This design was run with modified .lib files in place of the original ASAP7 PDK's. Gate delays, capacitances and power were changed (see the excerpt below), so these are not the results of the original ASAP7. The PDK's .lef, .gds and wire RC files are unchanged.

$ cat src/rtl/adder_final_pipe_pkg.sv
// Shared widths, flag packing and helpers for the final adder section.
package adder_final_pipe_pkg;

    localparam int unsigned LEN_DATA = 63;
    localparam int unsigned DATA_W   = LEN_DATA + 1;
    localparam int unsigned PREFIX_W = DATA_W + 1;
    localparam int unsigned TAG_W    = 4;

    localparam int unsigned FLAG_COUT = 0;
    localparam int unsigned FLAG_OVF  = 1;
    localparam int unsigned FLAG_ZERO = 2;
    localparam int unsigned FLAG_NEG  = 3;
    localparam int unsigned FLAG_W    = 4;

    typedef logic [FLAG_W-1:0] flags_t;

    function automatic flags_t pack_flags(input logic cout, input logic ovf,
                                          input logic zero, input logic neg);
        flags_t f;
        f            = '0;
        f[FLAG_COUT] = cout;
        f[FLAG_OVF]  = ovf;
        f[FLAG_ZERO] = zero;
        f[FLAG_NEG]  = neg;
        return f;
    endfunction

endpackage

$ cat src/rtl/adder_final_pipe_if.sv
// Upstream prefix-vector handshake plus downstream result handshake.
interface adder_final_pipe_if;
    import adder_final_pipe_pkg::*;

    logic                in_valid;
    logic                in_ready;
    logic [PREFIX_W-1:0] g_in;
    logic [PREFIX_W-1:0] p_in;
    logic [DATA_W-1:0]   hs_in;
    logic [TAG_W-1:0]    tag_in;
    logic                out_valid;
    logic                out_ready;
    logic [DATA_W-1:0]   sum_out;
    logic                cout_out;
    logic                ovf_out;
    logic                zero_out;
    logic                neg_out;
    logic [TAG_W-1:0]    tag_out;

    modport slave (
        input  in_valid, g_in, p_in, hs_in, tag_in, out_ready,
        output in_ready, out_valid, sum_out, cout_out, ovf_out, zero_out, neg_out, tag_out
    );

    modport master (
        output in_valid, g_in, p_in, hs_in, tag_in, out_ready,
        input  in_ready, out_valid, sum_out, cout_out, ovf_out, zero_out, neg_out, tag_out
    );

endinterface

$ cat src/rtl/adder_stage7.sv
// Span-32 combine and top-slot resolution; c_o[k] is the group generate over [k:0].
module adder_stage7 #(
    parameter int unsigned Width = 64
) (
    input  logic [Width:0] g_i,
    input  logic [Width:0] p_i,
    output logic [Width:0] c_o
);

    localparam int unsigned Half = Width / 2;

    logic [Width:Half] grp_p;
    logic              unused_p;

    assign c_o[Half-1:0] = g_i[Half-1:0];

    for (genvar k = Half; k < Width; k++) begin : g_span32
        gp_cell u_cell (
            .gl_i (g_i[k]),
            .pl_i (p_i[k]),
            .gr_i (g_i[Half-1]),
            .pr_i (p_i[Half-1]),
            .g_o  (c_o[k]),
            .p_o  (grp_p[k])
        );
    end

    // Top slot holds only its own bit term, so it needs the fully resolved [Width-1:0] group.
    gp_cell u_top (
        .gl_i (g_i[Width]),
        .pl_i (p_i[Width]),
        .gr_i (c_o[Width-1]),
        .pr_i (grp_p[Width-1]),
        .g_o  (c_o[Width]),
        .p_o  (grp_p[Width])
    );

    assign unused_p = ^{p_i[Half-2:0], grp_p[Width], grp_p[Width-2:Half]};

endmodule

$ cat src/rtl/gp_cell.sv
// Prefix combine cell: left group (gl, pl) over right group (gr, pr).
module gp_cell (
    input  logic gl_i,
    input  logic pl_i,
    input  logic gr_i,
    input  logic pr_i,
    output logic g_o,
    output logic p_o
);

    assign g_o = gl_i | (pl_i & gr_i);
    assign p_o = pl_i & pr_i;

endmodule

$ cat src/rtl/adder_final_pipe.sv
// Final 64-bit prefix-adder section: accept register, span-32 resolve, sum/flag output register.
module adder_final_pipe
    import adder_final_pipe_pkg::*;
(
    input logic               clk,
    input logic               rst_n,
    adder_final_pipe_if.slave bus
);

    logic                a_valid_q, a_valid_d;
    logic [PREFIX_W-1:0] g_q, p_q;
    logic [DATA_W-1:0]   hs_q;
    logic [TAG_W-1:0]    tag_a_q;

    logic                out_valid_q, out_valid_d;
    logic [DATA_W-1:0]   sum_q, sum_d;
    flags_t              flags_q, flags_d;
    logic [TAG_W-1:0]    tag_out_q;

    logic                advance, in_ready, accept, load_b;
    logic [PREFIX_W-1:0] carry;

    adder_stage7 #(
        .Width (DATA_W)
    ) u_stage7 (
        .g_i (g_q),
        .p_i (p_q),
        .c_o (carry)
    );

    // in_ready depends on out_ready and held state only, never on in_valid.
    always_comb begin
        advance     = !out_valid_q || bus.out_ready;
        in_ready    = !a_valid_q || advance;
        accept      = bus.in_valid && in_ready;
        load_b      = a_valid_q && advance;
        a_valid_d   = accept || (a_valid_q && !load_b);
        out_valid_d = advance ? a_valid_q : out_valid_q;
        sum_d       = hs_q ^ carry[DATA_W-1:0];
        flags_d     = pack_flags(carry[DATA_W], carry[DATA_W-1] ^ carry[DATA_W],
                                 ~|sum_d, sum_d[DATA_W-1]);
    end

    always_ff @(posedge clk or negedge rst_n) begin
        if (!rst_n) begin
            a_valid_q   <= 1'b0;
            out_valid_q <= 1'b0;
        end else begin
            a_valid_q   <= a_valid_d;
            out_valid_q <= out_valid_d;
        end
    end

    always_ff @(posedge clk or negedge rst_n) begin
        if (!rst_n) begin
            g_q     <= '0;
            p_q     <= '0;
            hs_q    <= '0;
            tag_a_q <= '0;
        end else if (accept) begin
            g_q     <= bus.g_in;
            p_q     <= bus.p_in;
            hs_q    <= bus.hs_in;
            tag_a_q <= bus.tag_in;
        end
    end

    always_ff @(posedge clk or negedge rst_n) begin
        if (!rst_n) begin
            sum_q     <= '0;
            flags_q   <= '0;
            tag_out_q <= '0;
        end else if (load_b) begin
            sum_q     <= sum_d;
            flags_q   <= flags_d;
            tag_out_q <= tag_a_q;
        end
    end

    assign bus.in_ready  = in_ready;
    assign bus.out_valid = out_valid_q;
    assign bus.sum_out   = sum_q;
    assign bus.cout_out  = flags_q[FLAG_COUT];
    assign bus.ovf_out   = flags_q[FLAG_OVF];
    assign bus.zero_out  = flags_q[FLAG_ZERO];
    assign bus.neg_out   = flags_q[FLAG_NEG];
    assign bus.tag_out   = tag_out_q;

endmodule

$ cat src/flat_wrapper.sv
// flat-port wrapper written by rule: the top's interface ports become plain ports
module adder_final_pipe_flat import adder_final_pipe_pkg::*;
  (clk, rst_n, bus_in_valid, bus_g_in, bus_p_in, bus_hs_in, bus_tag_in, bus_out_ready, bus_in_ready, bus_out_valid, bus_sum_out, bus_cout_out, bus_ovf_out, bus_zero_out, bus_neg_out, bus_tag_out);
  adder_final_pipe_if bus_i ();
  input logic clk;
  input logic rst_n;
  input wire logic [$bits(bus_i.in_valid)-1:0] bus_in_valid;
  input wire logic [$bits(bus_i.g_in)-1:0] bus_g_in;
  input wire logic [$bits(bus_i.p_in)-1:0] bus_p_in;
  input wire logic [$bits(bus_i.hs_in)-1:0] bus_hs_in;
  input wire logic [$bits(bus_i.tag_in)-1:0] bus_tag_in;
  input wire logic [$bits(bus_i.out_ready)-1:0] bus_out_ready;
  output wire logic [$bits(bus_i.in_ready)-1:0] bus_in_ready;
  output wire logic [$bits(bus_i.out_valid)-1:0] bus_out_valid;
  output wire logic [$bits(bus_i.sum_out)-1:0] bus_sum_out;
  output wire logic [$bits(bus_i.cout_out)-1:0] bus_cout_out;
  output wire logic [$bits(bus_i.ovf_out)-1:0] bus_ovf_out;
  output wire logic [$bits(bus_i.zero_out)-1:0] bus_zero_out;
  output wire logic [$bits(bus_i.neg_out)-1:0] bus_neg_out;
  output wire logic [$bits(bus_i.tag_out)-1:0] bus_tag_out;
  assign bus_i.in_valid = bus_in_valid;
  assign bus_i.g_in = bus_g_in;
  assign bus_i.p_in = bus_p_in;
  assign bus_i.hs_in = bus_hs_in;
  assign bus_i.tag_in = bus_tag_in;
  assign bus_i.out_ready = bus_out_ready;
  assign bus_in_ready = bus_i.in_ready;
  assign bus_out_valid = bus_i.out_valid;
  assign bus_sum_out = bus_i.sum_out;
  assign bus_cout_out = bus_i.cout_out;
  assign bus_ovf_out = bus_i.ovf_out;
  assign bus_zero_out = bus_i.zero_out;
  assign bus_neg_out = bus_i.neg_out;
  assign bus_tag_out = bus_i.tag_out;
  adder_final_pipe u_core (.clk(clk), .rst_n(rst_n), .bus(bus_i));
endmodule
$ cat config.mk
export PLATFORM = asap7
export DESIGN_NAME = adder_final_pipe_flat
export DESIGN_NICKNAME = d
export VERILOG_FILES = /design/src/rtl/adder_final_pipe_pkg.sv /design/src/rtl/adder_final_pipe_if.sv /design/src/rtl/adder_stage7.sv /design/src/rtl/gp_cell.sv /design/src/rtl/adder_final_pipe.sv /design/src/flat_wrapper.sv
export SDC_FILE = /design/constraint.sdc
export NUM_CORES = 1
export LEC_CHECK = 0
export BC_NLDM_LIB_FILES = /design/modified/asap7sc7p5t_AO_RVT_FF_nldm_211120.lib /design/modified/asap7sc7p5t_INVBUF_RVT_FF_nldm_220122.lib /design/modified/asap7sc7p5t_OA_RVT_FF_nldm_211120.lib /design/modified/asap7sc7p5t_SIMPLE_RVT_FF_nldm_211120.lib /design/modified/asap7sc7p5t_SEQ_RVT_FF_nldm_220123.lib
export BUFFER_PORTS_ARGS = -buffer_cell BUFx2_ASAP7_75t_R
export CORE_MARGIN = 1.5
export CORE_UTILIZATION = 36
export CORNER = BC
export CTS_CLUSTER_DIAMETER = 30
export DETAILED_ROUTE_END_ITERATION = 8
export SLEW_MARGIN = 20
export SYNTH_ARGS = -nofsm -noshare
export SYNTH_HDL_FRONTEND = slang
export SYNTH_HIERARCHICAL = 1
export SYNTH_MINIMUM_KEEP_SIZE = 0
export SYNTH_SLANG_ARGS = --single-unit
$ cat constraint.sdc
# times in ps, capacitances in fF
create_clock -name clk -period 530 [get_ports clk]
set_input_delay 53 -clock clk [delete_from_list [all_inputs] [get_ports clk]]
set_output_delay 53 -clock clk [all_outputs]
set_load 1 [all_outputs]
$ cat asap7_excerpts/config.mk
# Excerpt of asap7/config.mk
# A value set with ?= is a default, which the design's own settings replace.
export DONT_USE_CELLS          = *x1p*_ASAP7* *xp*_ASAP7*
export DONT_USE_CELLS          += SDF* ICG*
export IO_PLACER_H             ?= M4
export IO_PLACER_V             ?= M5
export PLACE_DENSITY ?= 0.60
export MIN_ROUTING_LAYER       ?= M2
export MIN_CLK_ROUTING_LAYER   ?= M4
export MAX_ROUTING_LAYER       ?= M7
$ cat asap7_excerpts/tech.lef
# Excerpt of asap7/lef/asap7_tech_1x_201209.lef
LAYER M2
  TYPE ROUTING ;
  DIRECTION HORIZONTAL ;
  WIDTH 0.018 ;
  PITCH 0.045 0.036 ;
END M2
LAYER M3
  TYPE ROUTING ;
  DIRECTION VERTICAL ;
  PITCH 0.036 ;
  WIDTH 0.018 ;
END M3
LAYER M4
  TYPE ROUTING ;
  DIRECTION HORIZONTAL ;
  PITCH 0.048 ;
  WIDTH 0.024 ;
END M4
LAYER M5
  TYPE ROUTING ;
  DIRECTION VERTICAL ;
  PITCH 0.048 ;
  WIDTH 0.024 ;
END M5
LAYER M6
  TYPE ROUTING ;
  DIRECTION HORIZONTAL ;
  PITCH 0.064 ;
  WIDTH 0.032 ;
END M6
LAYER M7
  TYPE ROUTING ;
  DIRECTION VERTICAL ;
  PITCH 0.064 ;
  WIDTH 0.032 ;
  TYPE ROUTING ;
  DIRECTION VERTICAL ;
END M7
# Excerpt of asap7/lef/asap7sc7p5t_28_R_1x_220121a.lef
SITE asap7sc7p5t
  CLASS CORE ;
  SIZE 0.054 BY 0.270 ;
END asap7sc7p5t
$ cat asap7_excerpts/setRC.tcl
# Excerpt of asap7/setRC.tcl
# kohm/um and fF/um, for estimates until the routed wires are extracted.
set_layer_rc -layer M2 -resistance 4.62311E-02 -capacitance 1.84542E-01
set_layer_rc -layer M3 -resistance 3.63251E-02 -capacitance 1.53955E-01
set_layer_rc -layer M4 -resistance 2.03083E-02 -capacitance 1.89434E-01
set_layer_rc -layer M5 -resistance 1.93005E-02 -capacitance 1.71593E-01
set_layer_rc -layer M6 -resistance 1.18619E-02 -capacitance 1.76146E-01
set_layer_rc -layer M7 -resistance 1.25311E-02 -capacitance 1.47030E-01
set_wire_rc -signal -resistance 3.23151E-02 -capacitance 1.73323E-01
set_wire_rc -clock -resistance 5.13971E-02 -capacitance 1.44549E-01
$ cat asap7_excerpts/modified/cells.lib
/* Modified .lib (not the original ASAP7 values) */
/* Excerpt of the modified library that the flow read. Cells: for some kinds of gate, the type with
   the most total area after synthesis of run 1. Some cells of the worst setup path after layout of
   run 1 are included. Delay tables are given for some arcs of that path, cut to the rows and
   columns near its slews and loads. The other tables are samples, cut to their first index points.
   Units and nominal conditions, the same in each file, are given once. Other cells, attributes and
   tables are omitted. */
/* /design/modified/asap7sc7p5t_AO_RVT_FF_nldm_211120.lib (modified) */
library (asap7sc7p5t_AO_RVT_FF_nldm_211120) {
  delay_model : table_lookup;
  capacitive_load_unit (1,ff);
  leakage_power_unit : "1pW";
  time_unit : "1ps";
  voltage_unit : "1V";
  nom_voltage : 0.77;
  lu_table_template (delay_template_7x7_x1) {
    variable_1 : input_net_transition;
    variable_2 : total_output_net_capacitance;
  }
  power_lut_template (power_template_7x7_x1) {
    variable_1 : input_transition_time;
    variable_2 : total_output_net_capacitance;
  }
  cell (AO21x1_ASAP7_75t_R) {
    area : 0.08748;
    leakage_power () {
      value : 169.771;
    }
    pin (Y) {
      direction : output;
      function : "(A1 * A2) + (B)";
      timing () {
        related_pin : "A1";
        timing_sense : positive_unate;
        timing_type : combinational;
        cell_rise (delay_template_7x7_x1) {
          index_1 ("5, 10, 20");
          index_2 ("0.72, 1.44, 2.88");
          values ( \
            "9.8444, 11.6605, 14.9134", \
            "10.5454, 12.3644, 15.613", \
            "11.7059, 13.5582, 16.8414" \
          );
        }
      }
      internal_power () {
        related_pin : "B";
        when : "(!A1 * !A2)";
        rise_power (power_template_7x7_x1) {
          index_1 ("5, 10");
          index_2 ("0.72, 1.44, 2.88");
          values ( \
            "0.129546, 0.13564, 0.140925", \
            "0.123325, 0.12834, 0.133811" \
          );
        }
      }
    }
    pin (A1) {
      direction : input;
      capacitance : 0.452606;
      rise_capacitance : 0.452606;
      fall_capacitance : 0.446466;
    }
    pin (A2) {
      direction : input;
      capacitance : 0.462946;
      rise_capacitance : 0.462946;
      fall_capacitance : 0.462821;
    }
    pin (B) {
      direction : input;
      capacitance : 0.463158;
      rise_capacitance : 0.457577;
      fall_capacitance : 0.463158;
    }
  }
}
/* /design/modified/asap7sc7p5t_INVBUF_RVT_FF_nldm_220122.lib (modified) */
library (asap7sc7p5t_INVBUF_RVT_FF_nldm_211120) {
  lu_table_template (delay_template_7x7_x1) {
    variable_1 : input_net_transition;
    variable_2 : total_output_net_capacitance;
  }
  cell (BUFx2_ASAP7_75t_R) {
    area : 0.0729;
    leakage_power () {
      value : 153.952;
    }
    pin (Y) {
      direction : output;
      function : "A";
      timing () {
        related_pin : "A";
        timing_sense : positive_unate;
        timing_type : combinational;
        cell_fall (delay_template_7x7_x1) {
          index_1 ("80, 160, 320");
          index_2 ("1.44, 2.88, 5.76");
          values ( \
            "25.3993, 27.5784, 31.0408", \
            "33.2864, 35.6973, 39.4737", \
            "44.6007, 47.36, 51.5548" \
          );
        }
      }
    }
    pin (A) {
      direction : input;
      capacitance : 0.403929;
      rise_capacitance : 0.403929;
      fall_capacitance : 0.403694;
    }
  }
  cell (BUFx3_ASAP7_75t_R) {
    area : 0.08748;
    pin (Y) {
      direction : output;
      function : "A";
      timing () {
        related_pin : "A";
        timing_sense : positive_unate;
        timing_type : combinational;
        cell_fall (delay_template_7x7_x1) {
          index_1 ("80, 160, 320");
          index_2 ("46.08, 92.16");
          values ( \
            "55.8567, 86.4283", \
            "64.0783, 94.698", \
            "76.4177, 107.052" \
          );
        }
      }
    }
    pin (A) {
      direction : input;
      capacitance : 0.485459;
      rise_capacitance : 0.485356;
      fall_capacitance : 0.485459;
    }
  }
  cell (INVx1_ASAP7_75t_R) {
    area : 0.04374;
    leakage_power () {
      value : 46.6412;
    }
    pin (Y) {
      direction : output;
      function : "!A";
      timing () {
        related_pin : "A";
        timing_sense : negative_unate;
        timing_type : combinational;
        cell_rise (delay_template_7x7_x1) {
          index_1 ("5, 10, 20");
          index_2 ("0.72, 1.44, 2.88");
          values ( \
            "3.55216, 4.90282, 7.54763", \
            "4.56302, 6.05296, 8.68586", \
            "5.99357, 7.97267, 11.0913" \
          );
        }
      }
    }
    pin (A) {
      direction : input;
      capacitance : 0.471764;
      rise_capacitance : 0.471738;
      fall_capacitance : 0.471764;
    }
  }
}
/* /design/modified/asap7sc7p5t_OA_RVT_FF_nldm_211120.lib (modified) */
library (asap7sc7p5t_OA_RVT_FF_nldm_211120) {
  lu_table_template (delay_template_7x7_x1) {
    variable_1 : input_net_transition;
    variable_2 : total_output_net_capacitance;
  }
  cell (OA21x2_ASAP7_75t_R) {
    area : 0.10206;
    leakage_power () {
      value : 159.831;
    }
    pin (Y) {
      direction : output;
      function : "(A1 * B) + (A2 * B)";
      timing () {
        related_pin : "A1";
        timing_sense : positive_unate;
        timing_type : combinational;
        cell_rise (delay_template_7x7_x1) {
          index_1 ("5, 10");
          index_2 ("1.44, 2.88");
          values ( \
            "13.8865, 16.1333", \
            "15.184, 17.4314" \
          );
        }
      }
    }
    pin (A1) {
      direction : input;
      capacitance : 0.451401;
      rise_capacitance : 0.445388;
      fall_capacitance : 0.451401;
    }
    pin (A2) {
      direction : input;
      capacitance : 0.473398;
      rise_capacitance : 0.473398;
      fall_capacitance : 0.473347;
    }
    pin (B) {
      direction : input;
      capacitance : 0.464514;
      rise_capacitance : 0.464514;
      fall_capacitance : 0.459354;
    }
  }
}
/* /design/modified/asap7sc7p5t_SIMPLE_RVT_FF_nldm_211120.lib (modified) */
library (asap7sc7p5t_SIMPLE_RVT_FF_nldm_250407) {
  lu_table_template (delay_template_7x7) {
    variable_1 : input_net_transition;
    variable_2 : total_output_net_capacitance;
  }
  power_lut_template (power_template_7x7) {
    variable_1 : input_transition_time;
    variable_2 : total_output_net_capacitance;
  }
  cell (AND3x1_ASAP7_75t_R) {
    area : 0.08748;
    cell_leakage_power : 91.5649;
    leakage_power () {
      value : 91.5649;
    }
    pin (Y) {
      direction : output;
      function : "(A * B * C)";
      timing () {
        related_pin : "A";
        timing_sense : positive_unate;
        timing_type : combinational;
        cell_rise (delay_template_7x7) {
          index_1 ("5, 10, 20");
          index_2 ("0.72, 1.44, 2.88");
          values ( \
            "8.65858, 10.0658, 12.4688", \
            "9.34886, 10.7483, 13.1475", \
            "10.7172, 12.1239, 14.5307" \
          );
        }
      }
      internal_power () {
        related_pin : "C";
        rise_power (power_template_7x7) {
          index_1 ("5, 10, 20");
          index_2 ("0.72, 1.44");
          values ( \
            "0.26073, 0.26781", \
            "0.253042, 0.260046", \
            "0.245909, 0.250491" \
          );
        }
      }
    }
    pin (A) {
      direction : input;
      capacitance : 0.444259;
      rise_capacitance : 0.443647;
      fall_capacitance : 0.444259;
    }
    pin (B) {
      direction : input;
      capacitance : 0.416464;
      rise_capacitance : 0.416464;
      fall_capacitance : 0.408868;
    }
    pin (C) {
      direction : input;
      capacitance : 0.438884;
      rise_capacitance : 0.438884;
      fall_capacitance : 0.430765;
    }
  }
  cell (NAND2x1_ASAP7_75t_R) {
    area : 0.08748;
    cell_leakage_power : 99.311;
    leakage_power () {
      value : 99.311;
    }
    pin (Y) {
      direction : output;
      function : "(!A) + (!B)";
      timing () {
        related_pin : "A";
        timing_sense : negative_unate;
        timing_type : combinational;
        cell_rise (delay_template_7x7) {
          index_1 ("5, 10, 20");
          index_2 ("0.72, 1.44");
          values ( \
            "6.2815, 7.90333", \
            "7.60912, 9.24064", \
            "9.95838, 11.8996" \
          );
        }
      }
    }
    pin (A) {
      direction : input;
      capacitance : 0.798445;
      rise_capacitance : 0.798445;
      fall_capacitance : 0.773529;
    }
    pin (B) {
      direction : input;
      capacitance : 0.799607;
      rise_capacitance : 0.798416;
      fall_capacitance : 0.799607;
    }
  }
  cell (NOR2x1_ASAP7_75t_R) {
    area : 0.08748;
    cell_leakage_power : 122.481;
    leakage_power () {
      value : 122.481;
    }
    pin (Y) {
      direction : output;
      function : "(!A * !B)";
      timing () {
        related_pin : "A";
        timing_sense : negative_unate;
        timing_type : combinational;
        cell_rise (delay_template_7x7) {
          index_1 ("5, 10, 20");
          index_2 ("0.72, 1.44");
          values ( \
            "4.73646, 6.05516", \
            "5.58723, 6.94802", \
            "6.68329, 8.30574" \
          );
        }
      }
    }
    pin (A) {
      direction : input;
      capacitance : 1.01318;
      rise_capacitance : 0.979058;
      fall_capacitance : 1.01318;
    }
    pin (B) {
      direction : input;
      capacitance : 1.0269;
      rise_capacitance : 1.0269;
      fall_capacitance : 1.02507;
    }
  }
  cell (OR3x1_ASAP7_75t_R) {
    area : 0.08748;
    pin (Y) {
      direction : output;
      function : "(A) + (B) + (C)";
      timing () {
        related_pin : "A";
        timing_sense : positive_unate;
        timing_type : combinational;
        cell_fall (delay_template_7x7) {
          index_1 ("20, 40");
          index_2 ("11.52, 23.04");
          values ( \
            "42.9674, 65.9652", \
            "47.1612, 70.1639" \
          );
        }
      }
    }
    pin (A) {
      direction : input;
      capacitance : 0.673306;
      rise_capacitance : 0.673306;
      fall_capacitance : 0.672041;
    }
    pin (B) {
      direction : input;
      capacitance : 0.631583;
      rise_capacitance : 0.619504;
      fall_capacitance : 0.631583;
    }
    pin (C) {
      direction : input;
      capacitance : 0.665656;
      rise_capacitance : 0.652158;
      fall_capacitance : 0.665656;
    }
  }
  cell (OR4x1_ASAP7_75t_R) {
    area : 0.10206;
    cell_leakage_power : 149.555;
    leakage_power () {
      value : 149.555;
    }
    pin (Y) {
      direction : output;
      function : "(A) + (B) + (C) + (D)";
    }
    pin (A) {
      direction : input;
      capacitance : 0.676638;
      rise_capacitance : 0.676638;
      fall_capacitance : 0.675041;
    }
    pin (B) {
      direction : input;
      capacitance : 0.632054;
      rise_capacitance : 0.620208;
      fall_capacitance : 0.632054;
    }
    pin (C) {
      direction : input;
      capacitance : 0.630704;
      rise_capacitance : 0.617656;
      fall_capacitance : 0.630704;
    }
    pin (D) {
      direction : input;
      capacitance : 0.649356;
      rise_capacitance : 0.63517;
      fall_capacitance : 0.649356;
    }
  }
  cell (TIEHIx1_ASAP7_75t_R) {
    area : 0.04374;
    cell_leakage_power : 1.26268;
    leakage_power () {
      value : 1.26268;
    }
    pin (H) {
      direction : output;
      function : "1";
    }
  }
  cell (XNOR2x2_ASAP7_75t_R) {
    area : 0.16038;
    cell_leakage_power : 367.389;
    leakage_power () {
      value : 367.389;
    }
    pin (Y) {
      direction : output;
      function : "(A * B) + (!A * !B)";
      timing () {
        related_pin : "A";
        timing_sense : non_unate;
        timing_type : combinational;
        cell_rise (delay_template_7x7) {
          index_1 ("5, 10, 20");
          index_2 ("1.44, 2.88, 5.76");
          values ( \
            "14.5147, 16.1019, 18.9514", \
            "15.3235, 16.9144, 19.7611", \
            "16.739, 18.328, 21.182" \
          );
        }
      }
    }
    pin (A) {
      direction : input;
      capacitance : 0.844147;
      rise_capacitance : 0.839147;
      fall_capacitance : 0.844147;
    }
    pin (B) {
      direction : input;
      capacitance : 0.791185;
      rise_capacitance : 0.791185;
      fall_capacitance : 0.716209;
    }
  }
}
/* /design/modified/asap7sc7p5t_SEQ_RVT_FF_nldm_220123.lib (modified) */
library (asap7sc7p5t_SEQ_RVT_FF_nldm_220123) {
  lu_table_template (delay_template_7x7) {
    variable_1 : input_net_transition;
    variable_2 : total_output_net_capacitance;
  }
  power_lut_template (passive_power_template_7x1) {
    variable_1 : input_transition_time;
  }
  cell (DFFASRHQNx1_ASAP7_75t_R) {
    area : 0.37908;
    leakage_power () {
      value : 478.584;
    }
    pin (QN) {
      direction : output;
      function : "IQN";
      timing () {
        related_pin : "CLK";
        timing_sense : non_unate;
        timing_type : rising_edge;
        cell_fall (delay_template_7x7) {
          index_1 ("10, 20, 40");
          index_2 ("2.88, 5.76");
          values ( \
            "42.9821, 51.5532", \
            "45.4782, 54.0497", \
            "49.1607, 57.7391" \
          );
        }
      }
    }
    pin (CLK) {
      direction : input;
      capacitance : 0.402522;
      rise_capacitance : 0.402522;
      fall_capacitance : 0.402366;
      internal_power () {
        when : "(!D * !RESETN * !SETN * !QN)";
        rise_power (passive_power_template_7x1) {
          index_1 ("5, 10, 20");
          values ( \
            "0.270945, 0.267025, 0.263227" \
          );
        }
      }
    }
    pin (D) {
      direction : input;
      capacitance : 0.498743;
      rise_capacitance : 0.498743;
      fall_capacitance : 0.496409;
    }
    pin (RESETN) {
      direction : input;
      capacitance : 0.642327;
      rise_capacitance : 0.642327;
      fall_capacitance : 0.640242;
    }
    pin (SETN) {
      direction : input;
      capacitance : 0.931568;
      rise_capacitance : 0.929688;
      fall_capacitance : 0.931568;
    }
    ff (IQN,IQNN) {
      clear : "!SETN";
      clocked_on : "CLK";
      next_state : "!D";
      preset : "!RESETN";
    }
  }
}
# results with the modified .lib
# --- The excerpt's cells in the synthesized netlist of run 1 ---
synth_cells_by_type:
  columns: ["lib_cell", "count", "total_area_um2"]
  rows:
  - ["DFFASRHQNx1", 271, 102.731]
  - ["AO21x1", 262, 22.920]
  - ["AND3x1", 129, 11.285]
  - ["XNOR2x2", 57, 9.142]
  - ["INVx1", 203, 8.879]
  - ["BUFx2", 92, 6.707]
  - ["NOR2x1", 72, 6.299]
  - ["OR4x1", 11, 1.123]
  - ["OA21x2", 7, 0.714]
  - ["BUFx3", 8, 0.700]
  - ["NAND2x1", 6, 0.525]
  - ["OR3x1", 4, 0.350]
  - ["TIEHIx1", 1, 0.044]
  - ["types not in the excerpt (13)", 157, 15.732]
  - ["total", 1280, 187.149]

# --- Worst setup path after layout of run 1, arc by arc ---
# Loads are pin plus wire capacitance. Wire resistance can move a delay away from a plain table lookup.
layout_path_start:
  path_type: "reg2out"
  launch_clk_at_ps: 51.3
layout_path_arcs:
  columns: ["lib_cell", "pins", "edge_in_out", "wire_delay_in_ps", "input_transition_ps", "output_load_fF", "cell_delay_ps", "t_out_ps"]
  rows:
  - ["DFFASRHQNx1", "CLK -> QN", "rise -> fall", 0.0, 10.2, 5.08, 49.3, 100.6]
  - ["OR3x1", "A -> Y", "fall -> fall", 0.3, 35.1, 19.45, 59.4, 160.3]
  - ["BUFx3", "A -> Y", "fall -> fall", 2.3, 92.8, 50.64, 39.1, 201.7]
  - ["BUFx2", "A -> Y", "fall -> fall", 43.6, 152.0, 1.33, 32.3, 277.6]
layout_path_end:
  t_arrival_ps: 277.7
  required_ps: 477.0
  slack_ps: 199.3

# results with the modified .lib
==> flow_summary.json, run 1 <==
{
  "outcome": "complete, no violations",
  "cts_buffers": 17,
  "worst_path_max_delay_cell": "OR3x1",
  "path_class": "reg -> out",
  "max_freq_mhz": 3024,
  "dieArea_um2": 594.8,
  "yosys_warnings": 67,
  "tightestPinTransition_ps": 171.6,
  "worstPathArrival_ps": 278,
  "clkTransAtPathRegs_ps": 10,
  "worst_slack_ps": 199.3,
  "avgSynthCellArea_um2": 0.1480,
  "antennaDiodeCount": 0,
  "syn_area_um2": 164.7,
  "drt-total-wl_mm": 3.841,
  "initialDrtViolationCount": 219,
  "insertion_delay_ps": 52,
  "grt_util_all_layers": 0.07589,
  "maxSlewHeadroom": 0.4637,
  "detail-route-antenna-nets": 0,
  "final.setup_skew_ps": 5.576,
  "fp-row-count": 78,
  "vdd_drop_max_mv": 3.490,
  "cts.sinks": 239,
  "slowest_delay_ps": 59,
  "clk_path_buf_depth": 3,
  "gr-total-overflow": 0,
  "p_leak_nw": 189.2,
  "required_ps": 477,
  "maxSlewViolCount": 0,
  "grt_setup_unrepaired": "false",
  "min_period_ps": 330.7,
  "cts_tree": "done",
  "cts.repair.resized": 0,
  "drc_errors": 0,
  "vias": 10919,
  "cts_hold_buf": 0,
  "port_buffers": 243,
  "cts-root-buf": "BUFx8",
  "period_share": 0.6240,
  "critPathMaxFanout": 74,
  "startpoint": "u_core/a_valid_q$_DFF_PN0_",
  "ios": 276,
  "cp-end-kind": "output port",
  "netlist_instances": 1113,
  "fin_nets": 1724,
  "regToRegStartpoint": "u_core/a_valid_q$_DFF_PN0_",
  "gp_congestion": 0.5285,
  "grt_pass1_wl_mm": 5.740,
  "setup_viol": 0,
  "viasPerCell": 6.476,
  "drv_cap": 0,
  "hpwlAfterDp_mm": 2.736,
  "grt_pass1_vias": 9850,
  "finalSetupTns_ps": 0,
  "area_delta_synth_final_pct": 19.87,
  "startpoint_type": "flop",
  "drt_first_pass_iters": 4,
  "die_w_um": 24.39,
  "hold_class": "in -> reg",
  "grt_max_degree": 78,
  "pre_cts_slack_ps": 248.1,
  "hold_viol": 0,
  "fp.dieH_um": 24.39,
  "core_um2": 449.2,
  "hp-start": "bus_hs_in[47]",
  "drive_above_1_share": 0.2928,
  "path_cells": "OR3x1 -> BUFx3 -> BUFx2",
  "post_drt_wl_per_cell_um": 2.278,
  "cts_htree_levels": 1,
  "start_util": 0.3666,
  "post-cts-setup-buffers": 0,
  "fin_util": 0.4395,
  "p_per_area_nw_per_um2": 8181
}
==> per-layer routing <==
| metal | track usage | wire length, um | vias up |
|---|---|---|---|
| M7 | 0 | 0 | - |
| M6 | 0 | 0 | 0 |
| M5 | 0.02396 | 203 | 0 |
| M4 | 0.02651 | 379 | 150 |
| M3 | 0.1441 | 1710 | 632 |
| M2 | 0.1802 | 1547 | 6086 |
| M1 | - | - | 4051 |
==> flip-flops by register name, indices dropped and copies added (netlist names) <==
signal,count
u_core/bus.sum_out,63
u_core/a_valid_q,1
u_core/bus.out_valid,1
u_core/hs_q,64
u_core/flags_q,4
u_core/p_q,33
u_core/bus.tag_out,4
u_core/g_q,65
u_core/tag_a_q,4
==> critical path, delay by kind of cell, from the launching register on <==
kind	cells	cell delay [ps]
buffers and inverters	2	71
and+or+nand+nor	1	59
DFF	1	49
==> worst paths after layout <==
kind / endpoint / slack (ps) / depth (start not counted)
worst max-delay path: bus_in_ready / 199 / 3
worst min-delay path: u_core/hs_q[47]$_DFFE_PN0P_ / 9 / 2
worst max register to register: u_core/hs_q[46]$_DFFE_PN0P_ / 249 / 7
worst min register to register: u_core/flags_q[2]$_DFFE_PN0P_ / 37 / 2
max in group asynchronous: u_core/hs_q[36]$_DFFE_PN0P_ / 403 / 2
min in group asynchronous: u_core/bus.tag_out[0]$_DFFE_PN0P_ / 12 / 1
==> stage by stage <==
stage               hold slack, ps  instance area (um2)  power, mW  cells
floorplan                    35.37                175.1      1.068   1351
global placement             35.89                190.0      1.192   1655
detailed placement           36.71                191.3      1.197   1659
CTS                          6.344                197.4      1.631   1686
global route                 6.811                197.4      1.681   1686
finish                       9.294                197.4      1.615   1686
==> final cells by class <==
type	count	area, um2
flip-flops and latches	239	90.60
repair buffers	254	19.74
well taps	156	4.549
clock inverters	2	0.1604
fillers	2319	251.8
tie cells	239	10.45
inverters	171	7.480
multi-input cells	600	58.44
clock buffers	25	6.007
==> cells in the final DEF (no fill, tap or decap), types with 2 or more instances in the layout <==
| master | n |
|---|---|
| AND2x2 | 65 |
| AND3x1 | 97 |
| AO21x1 | 230 |
| AO21x2 | 33 |
| BUFx16f | 18 |
| BUFx2 | 248 |
| BUFx3 | 6 |
| BUFx6f | 2 |
| BUFx8 | 3 |
| DFFASRHQNx1 | 239 |
| INVx1 | 171 |
| NAND2x1 | 5 |
| NOR2x1 | 72 |
| OA21x2 | 7 |
| OR3x1 | 4 |
| OR4x1 | 11 |
| OR4x2 | 2 |
| OR5x1 | 4 |
| TIEHIx1 | 239 |
| XNOR2x1 | 7 |
| XNOR2x2 | 57 |
==> report_power, final <==
group          total [mW]  leakage (nW)  switching, mW  internal, mW
combinational       0.547           110          0.237         0.310
sequential          0.638          69.2         0.0431         0.595
clock               0.430          10.5          0.203         0.227
total                1.62           189          0.483          1.13
(Power assumes the default switching activity.)
==> run 2, diff against run 1 <==
- clock period: 530 -> 265 ps (I/O delays scaled with it)
# results with the modified .lib
==> run 2 against run 1 <==
Compared with the run above:
- combinational power increased by 120%
- wire length increased by 5.7%
- global-route usage increased by 0.47 points
- via count increased by 14%
- sequential share of layout area decreased by 5.2 points
- final area increased by 13%
- sequential power increased by 99%
- clock power increased by 97%
- register-to-register slack got worse by 180 ps
- flip-flop and latch count unchanged
- non-clock buffer count increased by 355
- critical path depth unchanged
==> flow_summary.json, run 2 (synthesis results as in run 1) <==
{
  "drive_above_1_share": 0.4263,
  "core_um2": 449.2,
  "hpwlAfterDp_mm": 2.847,
  "post_drt_wl_per_cell_um": 1.988,
  "cts_buffers": 17,
  "placed_cells": 1676,
  "dr_wl_m4_um": 410,
  "min_period_ps": 229.3,
  "p_leak_nw": 215.9,
  "hold_class": "in -> async",
  "critPathTopFamily": "buffers and inverters",
  "grt_max_degree": 68,
  "gp_congestion": 0.5491,
  "drv_cap": 0,
  "post-cts-setup-buffers": 0,
  "r2r_slack_ps": 71,
  "fill_cells": 2288,
  "tightestPinTransition_ps": 120.6,
  "gr-total-overflow": 0,
  "initialDrtViolationCount": 236,
  "area_delta_synth_final_pct": 35.30,
  "maxSlewViolCount": 0,
  "detail-route-antenna-nets": 0,
  "vias": 12463,
  "startpoint_type": "flop",
  "viasPerCell": 6.103,
  "vdd_drop_max_mv": 7.157,
  "port_buffers": 243,
  "cts.repair.resized": 0,
  "grt_pass1_vias": 11685,
  "fin_nets": 2079,
  "grt_setup_unrepaired": "false",
  "cp-end-kind": "output port",
  "worst_path_max_delay_cell": "DFFASRHQNx1",
  "setup_viol": 0,
  "worst_slack_ps": 35.67,
  "slowest_delay_ps": 49,
  "pre_cts_slack_ps": 73.75,
  "highest_layer": "M5",
  "drc_errors": 0,
  "p_per_area_nw_per_um2": 14810,
  "critPathMaxFanout": 67,
  "die_w_um": 24.39,
  "worstPathArrival_ps": 203,
  "required_ps": 239,
  "path_class": "reg -> out",
  "insertion_delay_ps": 52,
  "ios": 276,
  "start_util": 0.3666,
  "dieArea_um2": 594.8,
  "fp.dieH_um": 24.39,
  "cts.sinks": 239,
  "drt-total-wl_mm": 4.060,
  "most-common-layout-cells": "BUFx2, DFFASRHQNx1, TIEHIx1",
  "antennaDiodeCount": 0,
  "wl_m3_mm": 1.906,
  "drt_first_pass_iters": 4,
  "cts_htree_levels": 1,
  "largest_reg_flops": 65,
  "final_common_cell": "BUFx2",
  "fp-row-count": 78,
  "finalSetupTns_ps": 0,
  "cts_tree": "done",
  "grt_pass1_wl_mm": 6.186,
  "clkTransAtPathRegs_ps": 10,
  "hold_viol": 0,
  "wl_m2_mm": 1.569,
  "period_share": 0.8654,
  "cts-root-buf": "BUFx8",
  "path_cells": "OR3x1 -> BUFx3 -> BUFx2",
  "crit_buf_inv": 2,
  "max_freq_mhz": 4360,
  "clk_path_buf_depth": 3,
  "grt_util_all_layers": 0.08061,
  "outcome": "complete, no violations",
  "maxSlewHeadroom": 0.6230,
  "top_register": "u_core/g_q",
  "cts_hold_buf": 338,
  "stdcell_count": 2042,
  "final.setup_skew_ps": 4.652
}
==> run 2: changes by cell type in the layout (fill, tap and decap cells not counted), sizes merged <==
cell,before,now
BUF,279,635
==> run 2: final cells by class <==
class,count,area [um2],share of cell area
clock buffer,26,5.890,0.02643
inverter,171,7.480,0.03356
multi-input combinational,600,58.44,0.2622
sequential,239,90.60,0.4066
timing repair buffer,609,45.29,0.2032
tie,239,10.45,0.04691
clock inverter,2,0.1458,0.0006543
tap,156,4.549,0.02041
==> run 2: power breakdown <==
group | total (mW) | internal, mW | switching, mW
clock network | 0.845 | 0.437 | 0.408
logic | 1.18 | 0.680 | 0.501
registers | 1.27 | 1.19 | 0.0859
==> run 2: worst paths after layout <==
kind                                               start                            endpoint  cells after the start
max in group asynchronous                          rst_n          u_core/g_q[52]$_DFFE_PN0P_                      4
min reg2reg                u_core/flags_q[2]$_DFFE_PN0P_       u_core/flags_q[2]$_DFFE_PN0P_                      2
max reg2reg                   u_core/g_q[31]$_DFFE_PN0P_       u_core/flags_q[2]$_DFFE_PN0P_                      8
min in group clk                           bus_hs_in[60]         u_core/hs_q[60]$_DFFE_PN0P_                      4
min                                                rst_n  u_core/bus.sum_out[30]$_DFFE_PN0P_                      3
max                           u_core/a_valid_q$_DFF_PN0_                        bus_in_ready                      3
==> run 2: tightest hold or removal path, stage by stage <==
cell and delay [ps]:
BUFx2 8, BUFx2 9, BUFx3 29
==> run 2: metal layers <==
layer,vias up,global-route usage
M7,-,0
M6,0,0
M5,0,0.02025
M4,142,0.02345
M3,725,0.1630
M2,6832,0.1883
M1,4764,-
==> run 2: metrics by stage <==
| step | instance area [um2] | total power, mW | utilization | hold slack, ps |
|---|---|---|---|---|
| 6_report | 222.8 | 3.300 | 0.4961 | 0.4565 |
| 5_1_grt | 222.8 | 3.431 | 0.4961 | 0.9412 |
| 4_1_cts | 222.8 | 3.325 | 0.4961 | 0.6411 |
| 3_5_place_dp | 192.2 | 2.396 | 0.4278 | 34.74 |
| 3_3_place_gp | 192.2 | 2.389 | 0.4278 | 34.51 |
| 2_1_floorplan | 175.1 | 2.135 | - | 11.46 |
